File: src/rtl/config_loader.sv
// rtl/config_loader.sv - serial master that writes or non-destructively reads the ConfigStore shift chain
module config_loader #(
    parameter int WIDTH   = 18,
    parameter int CLK_DIV = 1
) (
    input  logic             clk,
    input  logic             reset,
    input  logic             start,
    input  logic             writeEn,
    input  logic [WIDTH-1:0] writeData,
    output logic             busy,
    output logic             done,
    output logic [WIDTH-1:0] readData,
    output logic             serialEn,
    output logic             serialIn,
    input  logic             serialOut
);

    localparam int CNT_W = $clog2(WIDTH + 1);
    localparam int DIV_W = (CLK_DIV > 1) ? $clog2(CLK_DIV) : 1;
    localparam logic [DIV_W-1:0] DIV_LAST = DIV_W'(CLK_DIV - 1);
    localparam logic [CNT_W-1:0] BIT_LAST = CNT_W'(WIDTH - 1);

    typedef enum logic [1:0] {
        IDLE  = 2'd0,
        SHIFT = 2'd1,
        DONE  = 2'd2
    } state_t;

    state_t           state;
    state_t           stateNext;
    logic [WIDTH-1:0] txShift;
    logic [WIDTH-1:0] rxShift;
    logic [WIDTH-1:0] rxNext;
    logic             mode;
    logic [CNT_W-1:0] bitCnt;
    logic [DIV_W-1:0] divCnt;
    logic             shiftNow;
    logic             lastBit;

    always_comb begin
        stateNext = state;
        shiftNow  = (state == SHIFT) && (divCnt == DIV_LAST);
        lastBit   = shiftNow && (bitCnt == BIT_LAST);
        // The final bit arrives on the same edge that loads readData.
        rxNext    = {rxShift[WIDTH-2:0], serialOut};
        case (state)
            IDLE:    if (start) stateNext = SHIFT;
            SHIFT:   if (lastBit) stateNext = DONE;
            DONE:    stateNext = IDLE;
            default: stateNext = IDLE;
        endcase
    end

    always_ff @(posedge clk or posedge reset) begin
        if (reset) begin
            state <= IDLE;
        end else begin
            state <= stateNext;
        end
    end

    always_ff @(posedge clk or posedge reset) begin
        if (reset) begin
            txShift  <= '0;
            rxShift  <= '0;
            readData <= '0;
            mode     <= 1'b0;
            bitCnt   <= '0;
            divCnt   <= '0;
        end else begin
            case (state)
                IDLE: begin
                    if (start) begin
                        txShift <= writeData;
                        mode    <= writeEn;
                        bitCnt  <= '0;
                        divCnt  <= '0;
                    end
                end
                SHIFT: begin
                    if (shiftNow) begin
                        divCnt  <= '0;
                        rxShift <= rxNext;
                        txShift <= {txShift[WIDTH-2:0], 1'b0};
                        bitCnt  <= bitCnt + CNT_W'(1);
                        if (lastBit) readData <= rxNext;
                    end else begin
                        divCnt <= divCnt + DIV_W'(1);
                    end
                end
                default: ;
            endcase
        end
    end

    assign busy     = (state != IDLE);
    assign done     = (state == DONE);
    assign serialEn = shiftNow;
    // Recirculate mode feeds the store's MSB straight back so a read leaves it intact.
    assign serialIn = (state == SHIFT) && (mode ? txShift[WIDTH-1] : serialOut);

endmodule

File: config.mk
export PLATFORM = asap7
export DESIGN_NAME = config_loader
export DESIGN_NICKNAME = d
export VERILOG_FILES = /design/src/rtl/config_loader.sv
export SDC_FILE = /design/constraint.sdc
export NUM_CORES = 1
export LEC_CHECK = 0
export BUFFER_PORTS_ARGS = -buffer_cell BUFx2_ASAP7_75t_R
export CORE_MARGIN = 2
export CORE_UTILIZATION = 35
export CORNER = WC
export CTS_CLUSTER_DIAMETER = 40
export CTS_CLUSTER_SIZE = 30
export DETAILED_ROUTE_END_ITERATION = 8
export SLEW_MARGIN = 20
export SYNTH_ARGS = -nofsm -noshare
export SYNTH_HDL_FRONTEND = slang
export SYNTH_SLANG_ARGS = --single-unit
File: constraint.sdc
# times in ps, capacitances in fF
create_clock -name clk -period 780 [get_ports clk]
set_input_delay 156 -clock clk [delete_from_list [all_inputs] [get_ports clk]]
set_output_delay 156 -clock clk [all_outputs]
set_load 2 [all_outputs]
# Word level (Yosys, flattened, before mapping)
# Index checks and enable logic that the tools add are counted.
# Widths: inputs -> output; s select.
[totals] register_bits=62 latch_bits=0 mem_bits_rw=0 mem_bits_ro=0 input_bits=23 output_inout_bits=22 word_cells=41 mem_count=0
[op_classes] addsub=2 multipliers=0 div=0 order_cmp=0 eq_ne=6 shifts=0 mux=13 bitwise=1 n_reduce_logical=12
[op_table] operator="$mux 18" n=2
[op_table] operator="$pmux 18 s2" n=1
[op_table] operator="$mux 5" n=2
[op_table] operator="$pmux 5 s2" n=1
[op_table] operator="$reduce_and 2->1" n=4
[op_table] operator="$ne 2x2->1 const B" n=3
[op_table] operator="$reduce_and 3->1" n=2
[op_table] operator="$add 5x1->5 const B" n=1
[op_table] operator="$eq 5x5->1 const B" n=1
[op_table] operator="$mux 2" n=2
[op_table] operator="$pmux 2 s2" n=1
[op_table] operator="$reduce_bool 2->1" n=2
[op_table] operator="$logic_and 1x1->1" n=3
[op_table] operator="$mux 1" n=3
[op_table] operator="$eq 2x1->1 const B" n=1
[op_table] operator="$eq 2x2->1 const B" n=1
[op_table] operator="$logic_not 2->1" n=1
[op_table] operator="$pmux 1 s2" n=1
[op_table] operator="$add 1x1->1 const B" n=1
[op_table] operator="$not 1->1" n=1

# Logic depth before layout (Yosys ltp)
# Gate-level depths: netlist (run 1).
[depth] depth_word=5 ltp_mapped=6 depth_no_buf=5

# Worst setup path after synthesis (run 1)
# No wires, ideal clock.
[synth_timing] path_type="register to output" startpoint="register state[0]" endpoint="output port serialIn" arrival_ps=324.9 required_ps=624.0 slack_ps=299.1 stages_incl_launch_ff=7 path_buffers=2 cell_sequence="DFFASRHQNx1 -> INVx2 -> NAND2x1 -> BUFx3 -> INVx2 -> OA211x2 -> BUFx2"
[synth_via] elab_chain_cells=2
[synth_rtl] element="from (decl)" line_no="30" rtl="state_t state;"
[synth_rtl] element="from (signal assigned)" line_no="59" rtl="state <= stateNext;"
[synth_rtl] element="$eq 2x1->1" line_no="101" rtl="assign serialIn = (state == SHIFT) && (mode ? txShift[WIDTH-1] : serialOut);"
[synth_rtl] element="$logic_and 1x1->1" line_no="101"
[synth_rtl] element="to (decl)" line_no="15" rtl="output logic serialIn,"
# Every way passes these cells.

# Worst setup path after layout (run 1)
# Same ends and word-level chain as after synthesis.

==> run summary, run 1 <==
====================================================================================================
Status                                                                                  finished, final reports clean
CORE AREA                                                                                   113 um^2
Launch instance of the worst min-delay path                                                bitCnt[4]
Post-CTS setup buffer count                                                                        0
Register bit count reported by yosys                                                              61
Clock period minus final worst setup slack                                                    601 ps
Remaining number of nets flagged by the antenna check after routing                                0
Worst setup skew after layout                                                                5.40 ps
Static leakage                                                                                417 nW
Largest net degree at the start of global routing                                                 56
Capturing element type of the critical path                                              output port
Async set-reset flop share out of synthesis                                                     1.00
Clock-pin slew reported for the worst setup and hold paths after clock tree synthesis          30 ps
Number of nets at the end of the flow                                                            384
Boundary Pins                                                                                     45
Synth cell types                                                                                  24
Post-synth top flop                                                                      DFFASRHQNx1
Layout overhead on the synthesized area                                                        21.6%
Post-Route Setup TNS                                                                            0 ps
Most common cell in the netlist                                                          DFFASRHQNx1
Port-buffer cells                                                                                 44
Number of warnings printed during yosys synthesis                                                  1
Transition time at the pin with the least slew margin                                         178 ps
Routed wire length per instance                                                              1.69 um
Sequential element share of the synthesized area                                               0.563
Reg-to-reg critical path startpoint                                                         state[0]
Internal power contribution                                                                 0.219 mW
Starting utilization of the core area                                                          0.363
Wire length of the first global-routing pass                                                 1260 um
Arrival time of data at the critical path endpoint                                            445 ps
Mean instance size in the synthesized netlist                                             0.158 um^2
Gate power share                                                                               0.375
Slew margin rel.                                                                               0.444
RSZ-0062 raised after global routing                                                           false
Most repeated library cell on the critical path                                                INVx2
# clock sinks                                                                                     61
Clock tree from TritonCTS                                                                       done
Detailed Route WL                                                                             751 um
Worst-case register-to-register setup slack                                                   260 ps
Kind of path behind the tightest hold check                                                  reg2reg
Via-per-instance ratio                                                                          6.07
Sequential group share of total power                                                          0.431
Data required time of the worst path                                                          624 ps
Parity-gate share of the synthesized area counting xor and xnor cells                              0
DR vias                                                                                         2694
Share of layout cells above drive strength 1                                                   0.311
Initial DRC count                                                                                 82
Library cell occupying the most area in the post-synthesis netlist                       DFFASRHQNx1
Final setup violation count                                                                        0
Initial DRT Pass Iterations                                                                        4
Max_cap viols                                                                                      0
Area share of fa/ha/maj cells after synthesis                                                      0
Number of max-slew violations in the final report                                                  0
Cells on worst reg2reg path                                                                        5
Endpoint with the worst hold slack                                                         bitCnt[4]
Mapped cell area                                                                           41.1 um^2
Total die area                                                                              220 um^2
Clk buf depth                                                                                      2
Switching Share                                                                                0.337
Hold Crit Depth                                                                                    1
Launching instance or port of the critical path                                             state[0]
Clk network pwr share                                                                          0.194
Deepest level of the CTS H-tree                                                                    3
Final Hold Viols                                                                                   0
Share of the clock period used by the worst path                                               0.770
Global-route total usage across every layer                                                   0.0433
F_max                                                                                       1660 MHz
Main combinational cell family by area after synthesis                                  compound AO/OA/AOI/OAI gates
Cells after Synth                                                                                260
Worst Path Max Fanout                                                                             20
Commonest cells in the netlist                                                          61 x DFFASRHQNx1, 59 x INVx1, 34 x AOI21x1, 23 x OA21x2, 18 x AND3x1
Worst setup path category                                                                    reg2out
Element type at the critical path start                                                    flip-flop
Via count of the first global-routing pass                                                      2530
Vertical die dimension                                                                       14.8 um
Post-Place Cell Area                                                                       47.9 um^2
CTS Hold Buffers Added                                                                             0
Synthesized-area fraction occupied by ao, oa, aoi and oai cells                                0.252
Cells resized by post-CTS repair                                                                   0
Leading cell types by total area after synthesis                                        DFFASRHQNx1 56%, AOI21x1 9.7%, OA222x2 7.2%
Fraction of synthesized cell area taken by the top area cell type                              0.563
# DRC                                                                                              0
Sw Pwr                                                                                      0.112 mW
Width of the die                                                                             14.8 um
Standard cell with the maximum stage delay on the critical path                          DFFASRHQNx1
Antenna cell count                                                                                 0
Global-route congestion overflow total                                                             0
Worst IR Drop VDD                                                                            2.11 mV
Capture instance of the worst register-to-register path                                  readData[0]
Simple-gate share of the synthesized area                                                     0.0774
CP cell instances                                                                       INVx2, NAND2x1, INVx2, OA211x2, BUFx2
Power density relative to cell area                                                     6630 nW/um^2
Final Instance Area                                                                        50.0 um^2
Estimated wirelength of the detail-placed design                                              539 um
Placer's final routability congestion estimate                                                 0.531
Clock root cell                                                                                BUFx4
Largest stage delay on the critical path                                                      119 ps
Std-Cell Rows                                                                                     39
Num CTS Buffers                                                                                    9
Clock insertion delay at the later pin of the skew report                                      89 ps
====================================================================================================
per-layer routing:
metal  part of all wire  routed length, um  track usage  vias to the layer above
M1                    -                  -            -                     1010
M2                 0.38                283       0.0896                     1528
M3                 0.50                376       0.0833                      113
M4                0.053                 40       0.0133                       43
M5                0.067                 50       0.0268                        0
M6                    0                  0            0                        0
M7                    0                  0            0                        -
through the flow:
stage / cells / total power, mW / utilization / setup slack, ps / hold slack, ps
6_report: 444 / 0.331 / 0.442 / 179 / 87.5
5_1_grt: 444 / 0.347 / 0.442 / 160 / 92.2
4_1_cts: 444 / 0.334 / 0.442 / 176 / 88.5
3_5_place_dp: 428 / 0.271 / 0.423 / 260 / 88.7
3_3_place_gp: 428 / 0.269 / 0.423 / 273 / 88.1
2_1_floorplan: 320 / 0.249 / - / 299 / 83.2
registers in the layout, summed over array words and instances, names as in the netlist:
signal    cells
bitCnt        5
mode          1
readData     18
rxShift      17
state         2
txShift      18
how the worst max path moves through the flow:
stage | cells past startpoint | to | slack, ps
global route | 5 | serialIn | 160
global placement | 5 | readData[0] | 273
floorplan | 6 | serialIn | 299
finish | 5 | serialIn | 179
CTS | 5 | serialIn | 176
detailed placement | 5 | readData[0] | 260
final cells by class:
class / count / area [um^2]
clock buffers: 15 / 2.06
flip-flops and latches: 61 / 23.1
inverters: 61 / 2.73
fillers: 613 / 63.2
tie cells: 61 / 2.67
repair buffers: 48 / 3.54
well taps: 78 / 2.27
multi-input cells: 119 / 13.5
clock inverters: 1 / 0.0729
cell usage in the layout, fill, tap and decap left out:
master	Yosys	layout
TIEHIx1	1	61
OR4x1	2	2
OR2x2	3	3
BUFx8	0	3
OA222x2	17	17
INVx1	59	58
BUFx2	9	47
OA211x2	1	1
INVx3	0	2
OR3x1	3	3
DFFASRHQNx1	61	61
BUFx5	0	1
BUFx10	0	3
AOI21x1	34	34
AND2x2	2	2
AO32x1	1	1
INVx2	2	2
NAND2x1	5	5
AO21x1	4	4
BUFx4	0	9
OA21x2	23	23
AND5x1	1	1
AND3x1	18	18
NOR2x2	1	1
OAI21x1	4	4
cells by family (layout without fill, tap and decap cells):
logic type | Yosys count | count (layout)
buffers and inverters | 79 | 125
and+or+nand+nor | 35 | 35
DFF | 61 | 61
AOI/OAI and AO/OA | 84 | 84
other | 1 | 61
power by group through the flow:
stage | clock, mW | combinational [mW] | sequential (mW)
finish | 0.0643 | 0.124 | 0.143
global route | 0.0682 | 0.133 | 0.146
CTS | 0.0652 | 0.126 | 0.143
detailed placement | 0 | 0.126 | 0.145
global placement | 0 | 0.124 | 0.145
floorplan | 0 | 0.109 | 0.141
worst max-delay path, delay by kind of cell (launching register included):
kind            cells  cell delay (ps)
compound gates      1               60
buf+inv             3              133
flops               1              119
simple gates        1               44
Note: power is estimated with default switching activity, not from simulation.
==> inputs of run 2 (changes only) <==
- clock period: 780 -> 557 ps (I/O delays scaled with it)
==> run 2 against run 1 <==
Against the previous run:
- first-iteration DRC count shrank 15%
- sequential share of layout area rose by 0.23 points
- power rose by 36%
- die area is the same
- count of clock-buffer cells in the layout grew 1
- routed wire length up 0.93%
- core utilization shrank 0.22 points
- sequential power is 40% higher
- flip-flop and latch count unchanged
- clock skew rose by 0.50 ps
==> run summary, run 2 (synthesized netlist as in run 1, its figures left out) <==
====================================================================================================
Status                                                                                  finished, final reports clean
Initial DRC count                                                                                 70   -15%
Static leakage                                                                                410 nW   -1.6%
Kind of path behind the tightest hold check                                                   in2reg
Reg-to-reg critical path startpoint                                                         state[0]
Tightest hold margin                                                                         55.8 ps   -31.8 ps
Clock tree from TritonCTS                                                                       done
Num CTS Buffers                                                                                    9   unchanged
CP cell instances                                                                       INVx2, NAND2x1, INVx2, OA211x2, BUFx2
Hold Crit Depth                                                                                    2   +1
Uppermost layer routed                                                                            M5
Cells resized by post-CTS repair                                                                   0   unchanged
Via-per-instance ratio                                                                          6.00   -1.1%
F_max                                                                                       2010 MHz
Post-Place Cell Area                                                                       48.0 um^2   +0.24%
Number of max-slew violations in the final report                                                  0   unchanged
Launching instance or port of the critical path                                             state[0]
Worst setup path category                                                                    reg2out
Cells on worst reg2reg path                                                                        5   unchanged
Capture instance of the worst register-to-register path                                 readData[17]
Detailed Route WL                                                                             758 um   +0.93%
# DRC                                                                                              0   unchanged
Total die area                                                                              220 um^2   unchanged
Vertical die dimension                                                                       14.8 um   unchanged
Registers with the highest flip-flop counts                                             readData x18, txShift x18, rxShift x17
Deepest level of the CTS H-tree                                                                    3   unchanged
M4 wire length                                                                                 43 um   +7.5%
Worst IR Drop VDD                                                                            3.19 mV   +51%
Boundary Pins                                                                                     45   unchanged
Post-Route Setup TNS                                                                            0 ps   unchanged
Routed wire length per instance                                                              1.70 um   +0.71%
Standard cell with the maximum stage delay on the critical path                          DFFASRHQNx1
Final Instance Area                                                                        49.7 um^2   -0.50%
Global-route total usage across every layer                                                   0.0437   +0.000415
Max_cap viols                                                                                      0   unchanged
Most used cells in the layout excluding fill and tap cells                              61 x DFFASRHQNx1, 61 x TIEHIx1, 58 x INVx1
CORE AREA                                                                                   113 um^2   unchanged
Arrival time of data at the critical path endpoint                                            387 ps   -58 ps
Largest stage delay on the critical path                                                      117 ps   about the same
Clock insertion delay at the later pin of the skew report                                      89 ps   about the same
Final Hold Viols                                                                                   0   unchanged
Data required time of the worst path                                                          446 ps   -178 ps
Starting utilization of the core area                                                          0.363   unchanged
Worst Path Max Fanout                                                                              6   -70%
Element type at the critical path start                                                    flip-flop
# clock sinks                                                                                     61   unchanged
Buffers & Inverters on Critical Path                                                               3   unchanged
Std-Cell Rows                                                                                     39   unchanged
Number of nets at the end of the flow                                                            385   +0.26%
Port-buffer cells                                                                                 44   unchanged
Largest net degree at the start of global routing                                                 56   unchanged
Wire length of the first global-routing pass                                                 1260 um   about the same
Global-route congestion overflow total                                                             0   unchanged
Layout overhead on the synthesized area                                                        21.0%
Worst-case register-to-register setup slack                                                   130 ps   -130 ps
Placer's final routability congestion estimate                                                 0.542   +2.0%
Wire length on M2                                                                             287 um   +1.4%
Via count of the first global-routing pass                                                      2532   +0.079%
Clock-pin slew reported for the worst setup and hold paths after clock tree synthesis          28 ps   -2 ps
Remaining number of nets flagged by the antenna check after routing                                0   unchanged
Clk buf depth                                                                                      2   unchanged
Final setup violation count                                                                        0   unchanged
RSZ-0062 raised after global routing                                                           false
Capturing element type of the critical path                                              output port
Worst setup skew after layout                                                                5.89 ps   +0.497 ps
Clock root cell                                                                                BUFx4
CP delay by family, top                                                                   flip-flops
Share of the clock period used by the worst path                                               0.894
Most repeated library cell on the critical path                                                INVx2
CTS Hold Buffers Added                                                                             0   unchanged
Transition time at the pin with the least slew margin                                         214 ps   +36.1 ps
Clock period minus final worst setup slack                                                    498 ps
Power density relative to cell area                                                     9080 nW/um^2   +37%
Share of layout cells above drive strength 1                                                   0.313   +0.00188
Initial DRT Pass Iterations                                                                        4   unchanged
Endpoint with the worst hold slack                                                        txShift[0]
Total M3 wirelength after detailed routing                                                    372 um   -1.1%
Launch instance of the worst min-delay path                                             writeData[0]
Antenna cell count                                                                                 0   unchanged
Post-CTS setup buffer count                                                                        0   unchanged
Slew margin rel.                                                                               0.331   -0.113
Width of the die                                                                             14.8 um   unchanged
DR vias                                                                                         2671   -0.85%
Overall power consumption                                                                   0.452 mW   +36%
Estimated wirelength of the detail-placed design                                              535 um   -0.80%
====================================================================================================
run 2: final cells by class:
type	count	area (um^2)
repair buffers	49	3.66
well taps	78	2.27
clock buffers	16	1.76
fillers	565	63.4
tie cells	61	2.67
inverters	61	2.73
flip-flops and latches	61	23.1
multi-input cells	119	13.5
run 2: worst max-delay path by stage:
stage | end | slack [ps] | depth (start not counted)
final | serialIn | 59 | 5
after global routing | serialIn | 41 | 5
after CTS | serialIn | 54 | 5
after detailed placement | readData[0] | 137 | 5
after global placement | readData[0] | 138 | 5
after floorplan | serialIn | 121 | 6
run 2: per-layer routing:
metal | GRT usage | up-vias
M5 | 0.0303 | 0
M3 | 0.0800 | 128
M7 | 0 | -
M6 | 0 | 0
M4 | 0.0117 | 46
M1 | - | 1012
M2 | 0.0941 | 1485
run 2: report_power, final:
part / switching [mW] / total (mW) / internal (mW) / leakage (nW)
logic: 0.0862 / 0.175 / 0.0887 / 234
clock network: 0.0337 / 0.0770 / 0.0433 / 29.5
registers: 0.0353 / 0.200 / 0.164 / 147
run 2: per-stage QoR:
stage | utilization | setup WS (ps) | instances
floorplan | - | 121 | 320
global placement | 0.424 | 138 | 429
detailed placement | 0.424 | 137 | 429
CTS | 0.440 | 53.7 | 445
global route | 0.440 | 41.3 | 445
finish | 0.440 | 58.9 | 445
==> inputs of run 3 (changes only) <==
- BUFFER_PORTS_ARGS: -buffer_cell BUFx2_ASAP7_75t_R -> default
- DONT_BUFFER_PORTS: default -> 1
==> run 3 against run 2 <==
Against the previous run:
- combinational power fell by 10%
- count of clock-buffer cells in the layout fell by 1
- highest routed layer unchanged
- clock power rose by 14%
- routed wire length fell by 0.66%
- critical path depth fell by 2
- first-iteration DRC count rose by 23%
- flip-flop and latch count did not move
- power fell by 1.6%
- register-to-register slack got worse by 24 ps
- via count fell by 2.9%
==> run summary, run 3 (synthesized netlist as in run 1, its figures left out) <==
====================================================================================================
Buffers & Inverters on Critical Path                                                               1   -2
Layout overhead on the synthesized area                                                        15.4%
Area used by multi-input combinational logic                                               13.5 um^2   unchanged
Clk network pwr share                                                                          0.198   +0.028
Registers with the highest flip-flop counts                                             readData x18, txShift x18, rxShift x17
Pre-CTS worst setup slack                                                                     126 ps   -10.2 ps
F_max                                                                                       2070 MHz   +3.0%
Data required time of the worst path                                                          446 ps   about the same
Capture instance of the worst register-to-register path                                 readData[17]
Static leakage                                                                                383 nW   -6.5%
Arrival time of data at the critical path endpoint                                            372 ps   -15 ps
Kind of path behind the tightest hold check                                                   in2reg
Wire length of the first global-routing pass                                                 1210 um   -4.0%
Gate power share                                                                               0.353   -0.035
Starting utilization of the core area                                                          0.363   unchanged
CTS Hold Buffers Added                                                                             0   unchanged
Worst Path Max Fanout                                                                              6   unchanged
Sw Pwr                                                                                      0.153 mW   -1.6%
Boundary Pins                                                                                     45   unchanged
Power density relative to cell area                                                     9370 nW/um^2   +3.2%
Number of max-slew violations in the final report                                                  0   unchanged
Most used cells in the layout excluding fill and tap cells                              61 x DFFASRHQNx1, 61 x TIEHIx1, 58 x INVx1
Via count of the first global-routing pass                                                      2361   -6.8%
Num CTS Buffers                                                                                    9   unchanged
# clock sinks                                                                                     61   unchanged
Post-layout util                                                                               0.419   -0.0206
Std-Cell Rows                                                                                     39   unchanged
Number of nets at the end of the flow                                                            344   -11%
Worst IR Drop VDD                                                                            3.08 mV   -3.5%
Cell Count Post-Placement                                                                        385   -10%
Worst setup skew after layout                                                                6.12 ps   +0.224 ps
Remaining number of nets flagged by the antenna check after routing                                0   unchanged
Largest stage delay on the critical path                                                      124 ps   +6 ps
Hold Crit Depth                                                                                    1   -1
Initial DRC count                                                                                 86   +23%
Cells on worst reg2reg path                                                                        4   -1
Share of layout cells above drive strength 1                                                   0.227   -0.0864
Antenna cell count                                                                                 0   unchanged
Slew margin rel.                                                                               0.483   +0.152
Internal power contribution                                                                 0.291 mW   -1.6%
Post-CTS setup buffer count                                                                        0   unchanged
Width of the die                                                                             14.8 um   unchanged
Clock tree from TritonCTS                                                                       done
Final Hold Viols                                                                                   0   unchanged
Standard cell with the maximum stage delay on the critical path                          DFFASRHQNx1
Max_cap viols                                                                                      0   unchanged
Switching Share                                                                                0.344   about the same
# DRC                                                                                              0   unchanged
Worst Setup Slack, final                                                                     73.6 ps   +14.7 ps
Total die area                                                                              220 um^2   unchanged
Worst-case register-to-register setup slack                                                   106 ps   -24 ps
Sequential group share of total power                                                          0.449   +0.007
Worst setup path category                                                                    reg2out
Port-buffer cells                                                                                  0   -100%
Fill cell count                                                                                  594   +5.1%
Capturing element type of the critical path                                              output port
Reg-to-reg critical path startpoint                                                         state[1]
Register cell area after layout                                                            23.1 um^2   unchanged
CP delay by family, top                                                                   flip-flops
Initial DRT Pass Iterations                                                                        4   unchanged
Clock-pin slew reported for the worst setup and hold paths after clock tree synthesis          31 ps   +3 ps
Non-Filler Instances                                                                             404   -9.2%
Endpoint with the worst hold slack                                                        rxShift[0]
Post-Route Setup TNS                                                                            0 ps   unchanged
CP cell instances                                                                       NAND2x1, INVx2, OA211x2
Element type at the critical path start                                                    flip-flop
Clock insertion delay at the later pin of the skew report                                      89 ps   about the same
Clk buf depth                                                                                      2   unchanged
CORE AREA                                                                                   113 um^2   unchanged
Final setup violation count                                                                        0   unchanged
RSZ-0062 raised after global routing                                                           false
Placer's final routability congestion estimate                                                 0.538   -0.65%
Launch instance of the worst min-delay path                                                serialOut
Global-route total usage across every layer                                                   0.0426   -0.00110
Clock period minus final worst setup slack                                                    483 ps   -14.7 ps
Transition time at the pin with the least slew margin                                         165 ps   -48.7 ps
Global-route congestion overflow total                                                             0   unchanged
Cells resized by post-CTS repair                                                                   0   unchanged
Detailed Route WL                                                                             753 um   -0.66%
Largest net degree at the start of global routing                                                 56   unchanged
Estimated wirelength of the detail-placed design                                              516 um   -3.6%
Vertical die dimension                                                                       14.8 um   unchanged
Clock root cell                                                                                BUFx4
Status                                                                                  finished, final reports clean
Share of the clock period used by the worst path                                               0.868   -0.0263
DR vias                                                                                         2594   -2.9%
Routed wire length per instance                                                              1.86 um   +9.4%
Deepest level of the CTS H-tree                                                                    3   unchanged
Via-per-instance ratio                                                                          6.42   +7.0%
====================================================================================================
run 3: changes by cell type in the layout (fill, tap and decap cells not counted):
cell	change
BUFx2	-45
BUFx10	+3
BUFx12f	+2
BUFx3	-1
BUFx8	-1
INVx3	+1
run 3: how the worst max path moves through the flow:
stage / depth (start not counted) / to / startpoint / slack, ps
finish: 3 / serialIn / state[1] / 74
global route: 3 / serialIn / state[1] / 55
detailed placement: 5 / readData[0] / state[0] / 126
global placement: 5 / readData[0] / state[0] / 134
floorplan: 6 / serialIn / state[0] / 121
CTS: 3 / serialIn / state[1] / 69
run 3: through the flow:
stage | hold WS (ps) | power [mW] | area [um^2]
global route | 21.1 | 0.464 | 47.4
finish | 29.0 | 0.444 | 47.4
global placement | 87.4 | 0.358 | 44.7
CTS | 25.2 | 0.447 | 46.8
detailed placement | 88.7 | 0.360 | 44.7
floorplan | 83.2 | 0.349 | 43.7
run 3: final cells by class:
type	instances	share of cell area
sequential	61	0.488
multi-input combinational	119	0.285
tap	78	0.0480
timing repair buffer	8	0.0218
inverter	61	0.0575
clock buffer	15	0.0418
tie	61	0.0563
clock inverter	1	0.00154
run 3: worst register-to-register path, delay by kind of cell (launching register included):
| family | cells | stage delay (ps) |
|---|---|---|
| AO/OA/AOI/OAI | 1 | 43 |
| buffers and inverters | 1 | 71 |
| flip-flops | 1 | 123 |
| AND/OR/NAND/NOR | 2 | 180 |
run 3: power by group through the flow:
stage / Clock, mW / Sequential, mW / Combinational, mW
5_1_grt: 0.0932 / 0.204 / 0.167
3_5_place_dp: 0 / 0.203 / 0.157
6_report: 0.0879 / 0.200 / 0.157
3_3_place_gp: 0 / 0.202 / 0.156
4_1_cts: 0.0894 / 0.200 / 0.158
2_1_floorplan: 0 / 0.197 / 0.152
run 3: metal layers:
metal,vias to the layer above,GRT usage,routed length (um)
M7,-,0,0
M6,0,0,0
M5,0,0.0273,57
M4,48,0.0164,60
M3,146,0.0787,354
M2,1470,0.0884,281
M1,930,-,-
